--- src/rtl/rca_nibble_sequencer.sv ---
// rca_nibble_sequencer
//   Runs a 4*NIBBLES-bit add through one external 4-bit ripple carry adder,
//   one nibble per clock. Operands are accepted with a valid/ready handshake
//   and held until the result has been retired on the output handshake.
//
//   Optional build macro: RCA_SEQ_SUBTRACT_EN. It adds the in_sub port, which
//   selects A-B, computed as A + ~B + 1.
//
// Ports
//   clk, rst_n            clock and asynchronous active-low reset
//   in_valid/in_ready     operand handshake
//   in_a, in_b, in_cin    operands and carry-in for slice 0
//   in_sub                subtract select (only with RCA_SEQ_SUBTRACT_EN)
//   add_a/add_b/add_cin   slice inputs driven to the external adder
//   add_sum/add_cout      slice outputs returned by the external adder
//   out_valid/out_ready   result handshake
//   out_sum, out_cout     assembled W-bit sum and final carry-out
//
// state | meaning
// IDLE  | waiting for operands, in_ready=1
// RUN   | one slice per cycle through the adder, slice index = idx
// DONE  | result presented, held until out_ready
module rca_nibble_sequencer #(
  parameter int NIBBLES = 4
) (
  input  logic                 clk,
  input  logic                 rst_n,
  input  logic                 in_valid,
  output logic                 in_ready,
  input  logic [4*NIBBLES-1:0] in_a,
  input  logic [4*NIBBLES-1:0] in_b,
  input  logic                 in_cin,
`ifdef RCA_SEQ_SUBTRACT_EN
  input  logic                 in_sub,
`endif
  output logic [3:0]           add_a,
  output logic [3:0]           add_b,
  output logic                 add_cin,
  input  logic [3:0]           add_sum,
  input  logic                 add_cout,
  output logic                 out_valid,
  input  logic                 out_ready,
  output logic [4*NIBBLES-1:0] out_sum,
  output logic                 out_cout
);

  localparam int W  = 4 * NIBBLES;
  localparam int IW = $clog2(NIBBLES);
  localparam logic [IW-1:0] LAST = IW'(NIBBLES - 1);

  typedef enum logic [1:0] {IDLE, RUN, DONE} state_t;

  state_t          state;
  logic [IW-1:0]   idx;
  logic [W-1:0]    a_q;
  logic [W-1:0]    b_q;
  logic [W-1:0]    result_q;
  logic            carry_q;
  logic            in_ready_q;
  logic            out_valid_q;
  logic [IW+1:0]   base;
  logic [3:0]      a_slice;
  logic [3:0]      b_slice;
  logic [3:0]      b_eff;
  logic            start_carry;

`ifdef RCA_SEQ_SUBTRACT_EN
  logic            sub_q;
  assign b_eff       = sub_q ? ~b_slice : b_slice;
  assign start_carry = in_sub ? 1'b1 : in_cin;
`else
  assign b_eff       = b_slice;
  assign start_carry = in_cin;
`endif

  // Bit offset of the current slice; only the registered idx selects slices.
  assign base    = {idx, 2'b00};
  assign a_slice = a_q[base +: 4];
  assign b_slice = b_q[base +: 4];

  always_ff @(posedge clk or negedge rst_n) begin
    if (!rst_n) begin
      state       <= IDLE;
      idx         <= '0;
      a_q         <= '0;
      b_q         <= '0;
      result_q    <= '0;
      carry_q     <= 1'b0;
      in_ready_q  <= 1'b1;
      out_valid_q <= 1'b0;
`ifdef RCA_SEQ_SUBTRACT_EN
      sub_q       <= 1'b0;
`endif
    end else begin
      case (state)
        IDLE: begin
          if (in_valid) begin
            a_q        <= in_a;
            b_q        <= in_b;
            carry_q    <= start_carry;
            idx        <= '0;
            result_q   <= '0;
            in_ready_q <= 1'b0;
            state      <= RUN;
`ifdef RCA_SEQ_SUBTRACT_EN
            sub_q      <= in_sub;
`endif
          end
        end
        RUN: begin
          result_q[base +: 4] <= add_sum;
          carry_q             <= add_cout;
          if (idx == LAST) begin
            out_valid_q <= 1'b1;
            state       <= DONE;
          end else begin
            idx <= idx + 1'b1;
          end
        end
        DONE: begin
          if (out_ready) begin
            out_valid_q <= 1'b0;
            in_ready_q  <= 1'b1;
            idx         <= '0;
            state       <= IDLE;
          end
        end
        default: begin
          out_valid_q <= 1'b0;
          in_ready_q  <= 1'b1;
          state       <= IDLE;
        end
      endcase
    end
  end

  assign in_ready  = in_ready_q;
  assign out_valid = out_valid_q;
  // carry_q keeps its last value after retire, so the result side is gated.
  assign out_sum   = out_valid_q ? result_q : '0;
  assign out_cout  = out_valid_q & carry_q;

  assign add_a   = (state == RUN) ? a_slice : 4'h0;
  assign add_b   = (state == RUN) ? b_eff   : 4'h0;
  assign add_cin = (state == RUN) ? carry_q : 1'b0;

endmodule

--- config.mk ---
export PLATFORM = ihp-sg13g2
export DESIGN_NAME = rca_nibble_sequencer
export DESIGN_NICKNAME = d
export VERILOG_FILES = /design/src/rtl/rca_nibble_sequencer.sv
export SDC_FILE = /design/constraint.sdc
export NUM_CORES = 1
export LEC_CHECK = 0
export BUFFER_PORTS_ARGS = -buffer_cell sg13g2_buf_2
export CAP_MARGIN = 20
export CORE_ASPECT_RATIO = 0.75
export CORE_MARGIN = 17
export CORE_UTILIZATION = 25
export DETAILED_ROUTE_END_ITERATION = 8
export GPL_TIMING_DRIVEN = 0
export PLACE_DENSITY_LB_ADDON = 0.08
export RECOVER_POWER = 25
export SLEW_MARGIN = 20
export SYNTH_ARGS = -nofsm -noshare
export SYNTH_HDL_FRONTEND = slang
export SYNTH_SLANG_ARGS = --single-unit
--- constraint.sdc ---
create_clock -name clk -period 1.2 [get_ports clk]
set_clock_uncertainty 0.05 [all_clocks]
set_input_delay 0.06 -clock clk [delete_from_list [all_inputs] [get_ports clk]]
set_output_delay 0.06 -clock clk [all_outputs]
set_load 0.05 [all_outputs]
After elaboration in Yosys (flattened, before gate mapping)
Index checks and enable logic that the tools add are counted.
{"block": "word_totals", "register_bits": 55, "input_bits": 42, "output_inout_bits": 28, "elab_cells": 55}
{"block": "op_classes", "add_sub_neg": 2, "eq_ne": 7, "shift": 4, "mux": 22, "bitwise_logic": 3, "reduce_logical": 9}
{"op": "16-bit 2-to-1 mux", "count": 2}
{"op": "16-bit one-hot mux with 2 select lines", "count": 1}
{"op": "16-bit by 5-bit indexed part select with 4-bit output", "count": 2}
{"op": "16-bit bitwise mux", "count": 1}
{"op": "4-bit by 6-bit variable shift with 16-bit output, first input constant", "count": 1}
{"op": "4-bit by 6-bit indexed part select with 16-bit output", "count": 1}
{"op": "2-bit one-hot mux with 3 select lines", "count": 2}
{"op": "2-bit 2-to-1 mux", "count": 5}
{"op": "3-bit AND reduction", "count": 3}
{"op": "4-bit 2-to-1 mux", "count": 2}
{"op": "2-bit != test, second input constant", "count": 4}
{"op": "1-bit 2-to-1 mux", "count": 6}
{"op": "4-bit negation with 6-bit output", "count": 1}
{"op": "1-bit one-hot mux with 3 select lines", "count": 2}
{"op": "2-bit equality test, second input constant", "count": 2}
{"op": "2-bit AND reduction", "count": 2}
{"op": "4-bit AND reduction", "count": 1}
{"op": "3-bit nonzero test", "count": 1}
{"op": "2-bit by 1-bit adder with 2-bit output, second input constant", "count": 1}
{"op": "2-bit by 1-bit equality test with 1-bit output, second input constant", "count": 1}
{"op": "2-bit zero test", "count": 1}
{"op": "1-bit inverter", "count": 2}
{"op": "1-bit one-hot mux with 2 select lines", "count": 1}
{"op": "2-bit nonzero test", "count": 1}
{"op": "1-bit AND", "count": 1}

Depth between registers and ports, before layout
Gate-level depths: netlist of run 1.
{"block": "depth", "ltp_word": 4, "ltp_mapped": 5, "ltp_nobuf": 3}

Least setup slack after synthesis of run 1
OpenSTA, ideal clock, no wires.
{"block": "synth_path", "path_kind": "register to output", "startpoint": "register out_valid_q (netlist: out_valid)", "endpoint": "output port out_sum[10]", "arrival_time_ps": 887, "required_time_ps": 1090, "path_slack_ps": 203, "path_stages_with_launch": 4, "n_path_buf": 2, "path_cell_list": "dfrbpq_1 buf_1 buf_1 and2_1"}
{"block": "synth_between", "elab_chain_len": 1}
{"element": "from (decl)", "line": "60", "text": "logic out_valid_q;"}
{"element": "from (signal assigned)", "line": "90", "text": "out_valid_q <= 1'b0;"}
{"element": "from (signal assigned)", "line": "114", "text": "out_valid_q <= 1'b1;"}
{"element": "from (signal assigned)", "line": "122", "text": "out_valid_q <= 1'b0;"}
{"element": "16-bit 2-to-1 mux", "line": "140", "text": "assign out_sum = out_valid_q ? result_q : '0;"}
{"element": "to (decl)", "line": "43", "text": "output logic [4*NIBBLES-1:0] out_sum,"}
No other way between the ends.

Worst setup path after layout of run 1
{"block": "layout_path", "startpoint": "register state[0]", "endpoint": "output port add_b[0]"}
{"block": "layout_between", "elab_chain_len": 2}
{"element": "from (decl)", "line": "53", "text": "state_t state;"}
{"element": "from (signal assigned)", "line": "83", "text": "state <= IDLE;"}
{"element": "from (signal assigned)", "line": "104", "text": "state <= RUN;"}
{"element": "from (signal assigned)", "line": "115", "text": "state <= DONE;"}
{"element": "2-bit by 1-bit equality test with 1-bit output", "line": "144", "text": "assign add_b = (state == RUN) ? b_eff : 4'h0;"}
{"element": "4-bit 2-to-1 mux", "line": "144"}
{"element": "to (decl)", "line": "37", "text": "output logic [3:0] add_b,"}
No other way between the ends.

==> flow_summary.toml, run 1 <==
[routing]
drc = 0
initialDrtViolationCount = 59
viasPerCell = 5.84
routedWlPerCell_microns = 33.6
metal3_length_mm = 5.63
num_vias = 1864
postRouteWirelength_mm = 10.7
wl_metal2_mm = 5.07
drt.antenna.violating_nets = 0
drt-pass1-iter-count = 4
metal4_length_microns = 24

[logic_synthesis]
yosysWarnings = 1
flops_latches_synth = 55
synth_top_area_share_pct = 56.5
yosys.area_share.simple_pct = 11.3
seq_area_frac_synth_pct = 56.5
synth.largest_area_cell = "sg13g2_dfrbpq_1"
dominant_combinational_cell_family_by_area_after_synthesis = "multiplexers"
netlist-cell-type-count = 23
top_cells_by_area_synth = "sg13g2_dfrbpq_1 57%, sg13g2_mux2_1 14%, sg13g2_mux4_1 6.4%"
yosys.cell_count.top_type = "sg13g2_dfrbpq_1"
post_synth_instance_area_sq_um = 4770
mappedNetlistNets = 258
dominantRegCellSynth = "sg13g2_dfrbpq_1"
syn_avg_cell_area_sq_um = 22.1
synth_compound_area_share_pct = 7.00
yosys-top-cells-count = "55 x sg13g2_dfrbpq_1, 36 x sg13g2_mux2_1, 28 x sg13g2_and2_1, 18 x sg13g2_o21ai_1, 12 x sg13g2_inv_1"
synth_xor_xnor_area_share_pct = 0
syn-instance-count = 216
synth.mux.area_fraction_pct = 20.1

[timing]
min_period_ps = 1120
timing.fmax_mhz = 896
drv_fanout = 0
worst_pin_slew_ps = 324
worst_slew_margin_relative_to_its_limit_pct = 87.1
final_setup_viols = 0
hold_fails_final_rpt = 0
hold_slack_ps = 23.4
final-max-slew-violation-count = 0
grt_setup_unrepaired = "no"
setup_slack_ps = 84.3
finalCritPeriodShare_pct = 93.0

[power_and_ir_drop]
p_int_mw = 6.01
combPwrFrac_pct = 42.0
p_total_mw = 8.53
p_leak_nw = 825
seq_power_share_pct = 46.1
p_sw_mw = 2.52
power-per-cell-area_nw_per_um2 = 1430
power.share.switching_pct = 29.5
max-vdd-ir-drop_mv = 13.4
power_frac_clock_pct = 11.9

[worst_hold_path]
timing.hold.worst.class = "in2reg"
hold_depth = 2
timing.hold.worst.start = "in_a[4]"
worstHoldEndpoint = "a_q[4]$_DFFE_PN0P_"

[critical_path]
worstSetupStartpointType = "flop"
timing.critical_path.slowest_stage_cell = "sg13g2_dfrbpq_2"
critPathCaptureType = "primary output"
worstPathCellList = "nor2b_2 > buf_8 > buf_2 > buf_8 > and2_1 > buf_4"
cp.required_ps = 1090
criticalPathCategory = "reg2out"
rr_worst_depth = 6
timing.critical_path.mode_cell = "sg13g2_buf_8"
crit_arrival_ps = 1010
timing.rr.end = "b_q[13]$_DFFE_PN0P_"
timing.reg2reg.setup_slack_ps = 100
timing.critical_path.slowest_cell_delay_ps = 190
worstPathMaxFanout = 8
regToRegStartpoint = "state[0]$_DFFE_PN0P_"

[place]
gp_congestion = 0.480
place_worst_setup_slack_ps = -261
detailedPlacementHpwl_mm = 8.42
placement.io_buffers = 69

[job]
timing.max_cap.violations = 0

[global_route]
grt_pass1_vias = 2250
globalRouteOverflowTotal = 0
grt_pass1_wl_mm = 16.6
grt_start_max_net_pins = 9
initial_antenna_violation_count = 0
globalRouteTotalUtil_pct = 5.11

[outcome]
status = "finished, final reports clean"

[floorplan]
fp.coreArea_sq_um = 18600
die_width_microns = 193
die_h_microns = 154
row_count = 31
floorplan.tapcells = 0
starting_density_of_the_core_pct = 25.6
floorplan.die_area_sq_um = 29700
boundaryPins = 70

[clock_network]
clock_sink_count = 55
tritoncts = "built"
cts_inserted_buffers = 9
clk-insertion-delay-late_ps = 180
clock_tree.root_cell = "sg13g2_buf_8"
htree_levels = 3
cts.clk_slew.worst_paths_ps = 30
cts.path.max_buffers = 2

[layout]
post_route_cells_drive_above_1_share_pct = 31.0
syn2layout_area_growth_pct = 25.0
num_antenna_cells = 0
num-nets-final = 362
how the worst max path moves through the flow:
| stage | start | to | slack [ps] | depth (start not counted) |
|---|---|---|---|---|
| 2_1_floorplan | out_valid$_DFFE_PN0P_ | out_sum[10] | 200 | 3 |
| 3_3_place_gp | idx[1]$_DFFE_PN0P_ | add_a[2] | 4 | 4 |
| 3_5_place_dp | idx[1]$_DFFE_PN0P_ | add_a[2] | -260 | 5 |
| 4_1_cts | idx[0]$_DFFE_PN0P_ | add_b[1] | 5 | 5 |
| 5_1_grt | state[0]$_DFFE_PN0P_ | add_b[1] | 2 | 6 |
| 6_report | state[0]$_DFFE_PN0P_ | add_b[0] | 80 | 6 |
registers in the layout, summed over array words and instances, names as in the netlist:
register,flops
a_q,16
b_q,16
result_q,16
idx,2
state,2
carry_q,1
in_ready,1
out_valid,1
logic make-up after synthesis:
group | Yosys count
multiplexers | 44
flip-flops | 55
AO/OA/AOI/OAI | 34
buffers and inverters | 26
AND/OR/NAND/NOR | 57
worst max-delay path, delay by kind of cell (launching register included):
family	cells	cell delay [ps]
flops	1	190
buf+inv	4	430
simple gates	2	210
metrics by stage:
| stage | cells | util [%] | setup TNS, ps | cell area [sq um] |
|---|---|---|---|---|
| 6_report | 319 | 32.0 | 0 | 5960 |
| 5_1_grt | 319 | 32.0 | 0 | 5960 |
| 4_1_cts | 314 | 31.5 | 0 | 5870 |
| 3_5_place_dp | 305 | 29.8 | -5670 | 5540 |
| 3_3_place_gp | 285 | 29.0 | 0 | 5390 |
| 2_1_floorplan | 216 | - | 0 | 4770 |
power by group through the flow:
stage                     combinational (mW)  sequential [mW]  clock (mW)
after floorplan                         2.47             3.87           0
after global placement                  3.26             3.97           0
after detailed placement                3.35             3.96           0
after CTS                               3.51             3.96        1.05
after global routing                    3.91             4.03        1.12
final                                   3.58             3.94        1.01
layout make-up:
cell class | instances | area [sq um]
Fill cell | 1238 | 12700
Multi-Input combinational cell | 135 | 1830
Clock buffer | 9 | 212
Timing Repair Buffer | 95 | 978
Inverter | 12 | 65.3
Buffer | 12 | 169
Clock inverter | 1 | 5.44
Sequential cell | 55 | 2700
repair_timing:
item	in CTS	in global routing
endpoints found under the setup margin	44	43
gates resized for setup	29	11
hold buffers	0	0
setup buffers	0	6
placed cells by master, fill, tap and decap left out:
cell,instances
sg13g2_mux2_1,36
sg13g2_dfrbpq_1,51
sg13g2_nand2_1,1
sg13g2_dfrbpq_2,4
sg13g2_nand2b_1,3
sg13g2_buf_4,16
sg13g2_a22oi_1,4
sg13g2_o21ai_1,18
sg13g2_nor2b_2,1
sg13g2_a21oi_1,7
sg13g2_nand3b_1,2
sg13g2_and2_1,28
sg13g2_nand3_1,8
sg13g2_nor2b_1,3
sg13g2_buf_1,23
sg13g2_mux4_1,8
sg13g2_nor2_1,5
sg13g2_buf_2,59
sg13g2_a21o_1,5
sg13g2_nor3_1,1
sg13g2_and3_1,4
sg13g2_buf_8,18
sg13g2_inv_1,13
sg13g2_nand2b_2,1
routing by layer:
layer   part of all wire, %  GRT usage [%]  up-vias
Metal3                   52           9.69        5
Metal4                 0.22              0        0
Metal2                   47           10.8      844
Metal1                    -              -     1015
Metal5                    0              0        -
Power figures use the tool's default switching activity.
==> inputs of run 2 (changes only) <==
--- a/constraint.sdc
+++ b/constraint.sdc
@@ -4,2 +4,2 @@
 set_output_delay 0.06 -clock clk [all_outputs]
-set_load 0.05 [all_outputs]
+set_load 0.02 [all_outputs]
==> run 2 against run 1 <==
Compared with the run above: combinational power is 15% lower; utilization is 0.28 points lower; routed wire length is 0.36% higher; clock power hardly changed; fmax is 1.8% higher; first-iteration DRC count is 8.5% higher.
==> flow_summary.toml, run 2 (synthesis results as in run 1) <==
[clock_network]
clock_tree.root_cell = "sg13g2_buf_8"
clock_sink_count = 55
cts_inserted_buffers = 9
cts.clk_slew.worst_paths_ps = 30
cts.path.max_buffers = 2
clk-insertion-delay-late_ps = 180
htree_levels = 3
cts_hold_buffers = 0
tritoncts = "built"

[place]
placedCellCount = 305
detailedPlacementHpwl_mm = 8.42
placement.io_buffers = 69
gp_congestion = 0.480

[timing]
final_setup_viols = 0
finalCritPeriodShare_pct = 91.4
hold_fails_final_rpt = 0
final-max-slew-violation-count = 0
timing.fmax_mhz = 912
worst_slew_margin_relative_to_its_limit_pct = 87.0
drv_fanout = 0
grt_setup_unrepaired = "no"
worst_pin_slew_ps = 326
min_period_ps = 1100

[routing]
drc = 0
routedWlPerCell_microns = 33.5
drt.antenna.violating_nets = 0
viasPerCell = 5.81
num_vias = 1866
drt-pass1-iter-count = 3
initialDrtViolationCount = 64
postRouteWirelength_mm = 10.8

[floorplan]
floorplan.tapcells = 0
row_count = 31
die_h_microns = 154
floorplan.die_area_sq_um = 29700
boundaryPins = 70
starting_density_of_the_core_pct = 25.6
fp.coreArea_sq_um = 18600
die_width_microns = 193

[power_and_ir_drop]
p_leak_nw = 825
max-vdd-ir-drop_mv = 12.2
power-per-cell-area_nw_per_um2 = 1350
p_total_mw = 7.98

[critical_path]
critPathCaptureType = "flop"
cp.required_ps = 1210
worstSetupStartpointType = "flop"
criticalPathCategory = "reg2reg"
worstPathMaxFanout = 8
crit_arrival_ps = 1100

[global_route]
grt_start_max_net_pins = 9
grt_pass1_vias = 2251
globalRouteOverflowTotal = 0
grt_pass1_wl_mm = 16.6
initial_antenna_violation_count = 0
groute.layer.metal4.usage_pct = 0
grtUsagemetal2_pct = 10.8
metal3_usage_pct = 9.74
globalRouteTotalUtil_pct = 5.12
top_usage_layer = "Metal2"

[job]
timing.max_cap.violations = 0

[worst_hold_path]
timing.hold.worst.class = "in2reg"

[layout]
num-nets-final = 364
layout_commonest_cell = "sg13g2_buf_2"
syn2layout_area_growth_pct = 23.9
layoutNonFillerInstCount = 321
layout.core_utilization_pct = 31.7
most_frequent_cells_in_the_layout = "71 x sg13g2_buf_2, 52 x sg13g2_dfrbpq_1, 36 x sg13g2_mux2_1, 28 x sg13g2_and2_1, 25 x sg13g2_buf_1"
num_antenna_cells = 0
layout_top_registers = "a_q x16, b_q x16, result_q x16"
post_route_cells_drive_above_1_share_pct = 30.5

[outcome]
status = "finished, final reports clean"
## run 2: cell count changes in the layout (fill, tap and decap cells not counted), sizes merged
cell and change:
buf +2
## run 2: what timing repair did
action                     in CTS  in global routing
setup buffers                   0                  7
setup endpoints to repair      44                 43
pin swaps                       0                  0
resized for setup              20                  7
## run 2: per-stage QoR
step	instance area, sq um	setup TNS, ps	hold slack [ps]	setup WS, ps
after CTS	5820	0	3.83	2.14
after floorplan	4770	0	107	280
after global routing	5910	0	2.25	4.25
after detailed placement	5540	-5400	199	-221
after global placement	5390	0	198	43.6
final	5910	0	22.6	103
## run 2: worst max-delay path: stages (launching register included)
cell and delay [ps]:
sg13g2_dfrbpq_2 190, sg13g2_nand2b_2 130, sg13g2_nor2_1 100, sg13g2_buf_8 120, sg13g2_buf_8 80, sg13g2_buf_4 130
sg13g2_mux2_1 170
## run 2: power breakdown
group          internal [mW]  switching [mW]
combinational           1.71            1.33
sequential              3.63           0.293
clock                  0.555           0.456
total                   5.90            2.08
## run 2: final cells by class
class | count | area (sq um)
sequential | 55 | 2700
timing repair buffer | 96 | 911
clock buffer | 9 | 212
clock inverter | 1 | 5.44
fill | 1246 | 12700
multi-input combinational | 135 | 1830
inverter | 12 | 65.3
buffer | 13 | 185
## run 2: routing by layer
metal | up-vias | wire length (microns)
Metal3 | 4 | 5630
Metal5 | - | 0
Metal2 | 841 | 5130
Metal4 | 0 | 4
Metal1 | 1021 | -
## run 2: path summary, 6_finish.rpt
kind,start,end,slack (ps),cells after the start
max,state[0]$_DFFE_PN0P_,b_q[13]$_DFFE_PN0P_,100,6
min,in_a[4],a_q[4]$_DFFE_PN0P_,20,2
max reg2reg,state[0]$_DFFE_PN0P_,b_q[13]$_DFFE_PN0P_,100,6
min reg2reg,carry_q$_DFFE_PN0P_,carry_q$_DFFE_PN0P_,250,2
max in group asynchronous,rst_n,b_q[11]$_DFFE_PN0P_,180,5
min in group asynchronous,rst_n,result_q[8]$_DFFE_PN0P_,340,3
